<file path="config.mk">
export PLATFORM = ihp-sg13g2
export DESIGN_NAME = demux12_tdm
export DESIGN_NICKNAME = d
export VERILOG_FILES = /design/src/rtl/demux12_tdm.sv
export SDC_FILE = /design/constraint.sdc
export NUM_CORES = 1
export LEC_CHECK = 0
export ABC_AREA = 1
export BUFFER_PORTS_ARGS = -buffer_cell sg13g2_buf_2
export CELL_PAD_IN_SITES_DETAIL_PLACEMENT = 0
export CELL_PAD_IN_SITES_GLOBAL_PLACEMENT = 1
export CORE_MARGIN = 30
export CORE_UTILIZATION = 38
export DETAILED_ROUTE_END_ITERATION = 10
export PLACE_DENSITY = 0.86
export SYNTH_ARGS = -nofsm -noshare
export SYNTH_HDL_FRONTEND = slang
export SYNTH_SLANG_ARGS = --single-unit
export TNS_END_PERCENT = 100
</file>
<file path="constraint.sdc">
create_clock -name CLK -period 0.8 [get_ports CLK]
set_input_delay 0.12 -clock CLK [delete_from_list [all_inputs] [get_ports CLK]]
set_output_delay 0.12 -clock CLK [all_outputs]
set_load 0.005 [all_outputs]
</file>
<file path="src/rtl/demux12_tdm.sv">
// Two-channel TDM serial demultiplexer: routes tagged bits to channel A or B,
// deserializes each into WIDTH-bit words (MSB first) with valid/ack and sticky overflow.

module demux12_tdm_chan #(
   parameter int WIDTH = 4
) (
   input  logic             CLK,
   input  logic             RST,
   input  logic             CLR,
   input  logic             cap,
   input  logic             din,
   input  logic             ack,
   output logic [WIDTH-1:0] out,
   output logic             vld,
   output logic             ovf
);

   localparam int CNT_W = $clog2(WIDTH);

   typedef enum logic {EMPTY = 1'b0, FULL = 1'b1} state_t;

   state_t           state;
   logic [WIDTH-2:0] shreg;
   logic [CNT_W-1:0] cnt;
   logic [WIDTH-1:0] cand;
   logic             last;

   assign cand = {shreg, din};
   assign last = (cnt == CNT_W'(WIDTH - 1));
   assign vld  = (state == FULL);

   // Capture, completion and handshake for one channel; CLR blocks capture but not ACK.
   always_ff @(posedge CLK or posedge RST) begin
      if (RST) begin
         state <= EMPTY;
         shreg <= '0;
         cnt   <= '0;
         out   <= '0;
         ovf   <= 1'b0;
      end else if (CLR) begin
         shreg <= '0;
         cnt   <= '0;
         ovf   <= 1'b0;
         if (ack) state <= EMPTY;
         else     state <= state;
      end else if (cap && last) begin
         cnt   <= '0;
         shreg <= '0;
         case (state)
            EMPTY: begin
               out   <= cand;
               state <= FULL;
            end
            FULL: begin
               // A simultaneous ACK frees the slot, so the new word streams in.
               if (ack) out <= cand;
               else     ovf <= 1'b1;
            end
            default: state <= EMPTY;
         endcase
      end else begin
         if (cap) begin
            cnt   <= cnt + CNT_W'(1);
            shreg <= cand[WIDTH-2:0];
         end else begin
            cnt   <= cnt;
         end
         if (ack) state <= EMPTY;
         else     state <= state;
      end
   end

endmodule

module demux12_tdm #(
   parameter int WIDTH = 4
) (
   input  logic             CLK,
   input  logic             RST,
   input  logic             CLR,
   input  logic             EN,
   input  logic             SEL,
   input  logic             DIN,
   input  logic             ACK_A,
   input  logic             ACK_B,
   output logic [WIDTH-1:0] OUT_A,
   output logic             VLD_A,
   output logic             OVF_A,
   output logic [WIDTH-1:0] OUT_B,
   output logic             VLD_B,
   output logic             OVF_B
);

   logic cap_a;
   logic cap_b;

   assign cap_a = EN & ~SEL;
   assign cap_b = EN & SEL;

   demux12_tdm_chan #(.WIDTH(WIDTH)) u_chan_a (
      .CLK (CLK),
      .RST (RST),
      .CLR (CLR),
      .cap (cap_a),
      .din (DIN),
      .ack (ACK_A),
      .out (OUT_A),
      .vld (VLD_A),
      .ovf (OVF_A)
   );

   demux12_tdm_chan #(.WIDTH(WIDTH)) u_chan_b (
      .CLK (CLK),
      .RST (RST),
      .CLR (CLR),
      .cap (cap_b),
      .din (DIN),
      .ack (ACK_B),
      .out (OUT_B),
      .vld (VLD_B),
      .ovf (OVF_B)
   );

endmodule

</file>
==> impl_metrics.toml <==
[outcome]
outcome = "completed"

[critical_path]
path_depth = 5
crit_buf_inv = 0
cp.required_ns = 0.88
cpMaxStageDelayCell = "dfrbpq_1"
arrival_ns = 0.83
reg2reg_slack_ns = 0.05
cp-start-kind = "flip-flop"
r2r-start = "u_chan_a.cnt[1]"
timing.critical_path.max_delay_family = "simple AND/OR/NAND/NOR gates"
cp-end-kind = "flip-flop"
reg2reg_to = "u_chan_a.out[2]"
reg2reg_depth = 5
critPathCapture = "u_chan_a.out[2]"
crit_path_start = "u_chan_a.cnt[1]"
path_cells = "nand2_2, nor2_2, nand2_2, nand2_1, nand2_1"
critPathKind = "reg -> reg"
cp_slowest_stage_delay_ns = 0.21
cp_max_fo = 8

[final_layout]
nFillCells = 280
diodes = 0
drive_gt1_share_pct = 30.6
layout_common_cells = "29 x nand2_1, 26 x buf_2, 19 x dfrbpq_1"
fin_area_um2 = 2040
final_nets = 142
syn_to_final_growth_pct = 15.4
final_common_cell = "nand2_1"

[power]
p_int_w = 0.00166
p_seq_share_pct = 77.5
power_frac_comb_pct = 4.2
power_switching_w = 0.000287
p_leak_nw = 149
p_clk_share_pct = 18.4
ir_drop_uv = 11700
sw_frac_of_total_pct = 14.7
power_density_nw_per_um2 = 957

[detailed_routing]
ant_nets = 0
viasPerCell = 5.45
drt_first_iter_violations = 60
first_pass_iters = 4
totalWireLength_mm = 2.95
vias = 730
drc = 0
wire_per_inst_um = 22.0

[global_routing]
grt_use_metal3_pct = 4.02
grt_start_max_net_pins = 9
grt.busiest_layer = "Metal2"
grt_overflow_total = 0
track_usage_pct = 2.64
grt_first_pass_wirelength_mm = 4.51
grt_pass1_vias = 741
grt_util_metal2_pct = 6.84
grt_antenna_before_repair = 0
metal4_usage_pct = 0

[floorplan]
die_h_um = 128
io_pins = 20
rows = 17
core_area_um2 = 4350
die_x_um = 128
nWellTaps = 0
die-area_um2 = 16400
start_util_pct = 40.6

[place]
place_area_um2 = 1960
dp_hpwl_mm = 2.38
place_congestion = 0.477
io_buffers = 19

[cts]
clkTransAtPathRegs_ns = 0.07
clockBufferDepth = 2
cts-root-buf = "buf_2"
h-tree-depth = 2
numClockSinks = 22
insertion_delay_ns = 0.20
cts_buffers = 5
cts_hold_buffers = 0
cts_tree = "done"

[sta]
hold-worst-slack_ns = 0.122
slew_headroom_pct = 93.8
finalHoldViolCount = 0
fmax_mhz = 1330
setup_viol = 0
fin_crit_sh_pct = 93.8
fin_setup_tns_ns = 0
finClkSkew_ns = 0.00656
rsz0062_at_grt = "false"
drv_fanout = 0
slew_violations = 0
worstMarginPinSlew_ns = 0.157
fin_crit_ns = 0.750

[synth]
syn_area_um2 = 1770
synthCells = 103
syn_avg_cell_area_um2 = 17.1
seq_area_frac_synth_pct = 61.0
yosysWarnings = 1
syn_nets = 111
synth-seq-cells = 22
ys_types = 15

[min_path]
hp-class = "in -> reg"
hp-start = "DIN"

[flow_run]
maxCapViolCount = 0
==> Yosys cell counts, drive strengths merged <==
cell	number	share of area, %
nand2	35	16
dfrbpq	22	61
nor2	9	4.1
inv	8	2.7
nand3	8	4.1
nand4	6	3.7
a21oi	4	2.7
nor2b	4	2.1
nor3	4	2.1
a21o	2	1.4
buf	1	0.51
==> how the worst min path moves through the flow <==
| stage | slack [ns] | to | cells after the start |
|---|---|---|---|
| after floorplan | 0.23 | u_chan_a.shreg[0] | 2 |
| after global placement | 0.27 | u_chan_a.out[1] | 2 |
| after detailed placement | 0.28 | u_chan_a.out[1] | 2 |
| after CTS | 0.11 | u_chan_a.shreg[0] | 3 |
| after global routing | 0.10 | u_chan_b.vld | 3 |
| final | 0.12 | u_chan_a.shreg[0] | 3 |
==> layer usage <==
layer / wire length [µm] / vias up
Metal1: - / 414
Metal3: 1240 / 4
Metal2: 1690 / 312
Metal4: 25 / 0
Metal5: 0 / -
==> worst min-delay path, stage by stage <==
cell	delay, ns
buf_2	0.08
nand4_1	0.05
nand2_1	0.04
==> layout make-up <==
| cell class | instances | area [µm²] | area share [%] |
|---|---|---|---|
| multi-input combinational | 72 | 631 | 31.0 |
| clock inverter | 2 | 10.9 | 0.534 |
| sequential | 22 | 1080 | 53.2 |
| clock buffer | 5 | 45.4 | 2.23 |
| inverter | 8 | 47.2 | 2.32 |
| timing repair buffer | 25 | 220 | 10.8 |
==> registers in the layout, summed over array words and instances, names as in the netlist <==
register,cells
u_chan_a.cnt,2
u_chan_b.cnt,2
u_chan_b.vld,1
u_chan_a.ovf,1
u_chan_a.vld,1
u_chan_a.out,4
u_chan_b.shreg,3
u_chan_a.shreg,3
u_chan_b.ovf,1
u_chan_b.out,4
==> power groups by stage <==
stage          Sequential [W]  Combinational [W]  Clock, W
6_report              0.00151          0.0000812  0.000358
5_1_grt               0.00151          0.0000919  0.000416
4_1_cts               0.00151          0.0000823  0.000367
3_5_place_dp          0.00154          0.0000819         0
3_3_place_gp          0.00154          0.0000801         0
2_1_floorplan         0.00153          0.0000479         0
==> timing repair <==
item | CTS | global route
resized for setup | 0 | 3
setup buffers | 0 | 2
endpoints found under the setup margin | 0 | 8
==> cells by family after synthesis <==
logic type	Yosys count	share of synthesized area, %
DFF	22	61.0
buffers and inverters	9	3.19
and+or+nand+nor	66	31.7
AOI/OAI and AO/OA	6	4.11
==> stage by stage <==
| step | power [W] | utilization, % | setup WS (ns) | cells |
|---|---|---|---|---|
| final | 0.00195 | 46.9 | 0.0495 | 134 |
| after global routing | 0.00202 | 46.9 | 0.00358 | 134 |
| after CTS | 0.00196 | 46.4 | 0.0306 | 132 |
| after detailed placement | 0.00162 | 45.1 | 0.0404 | 125 |
| after global placement | 0.00162 | 45.1 | 0.0481 | 125 |
| after floorplan | 0.00158 | - | 0.104 | 103 |
Note: power is estimated with default switching activity, not from simulation.
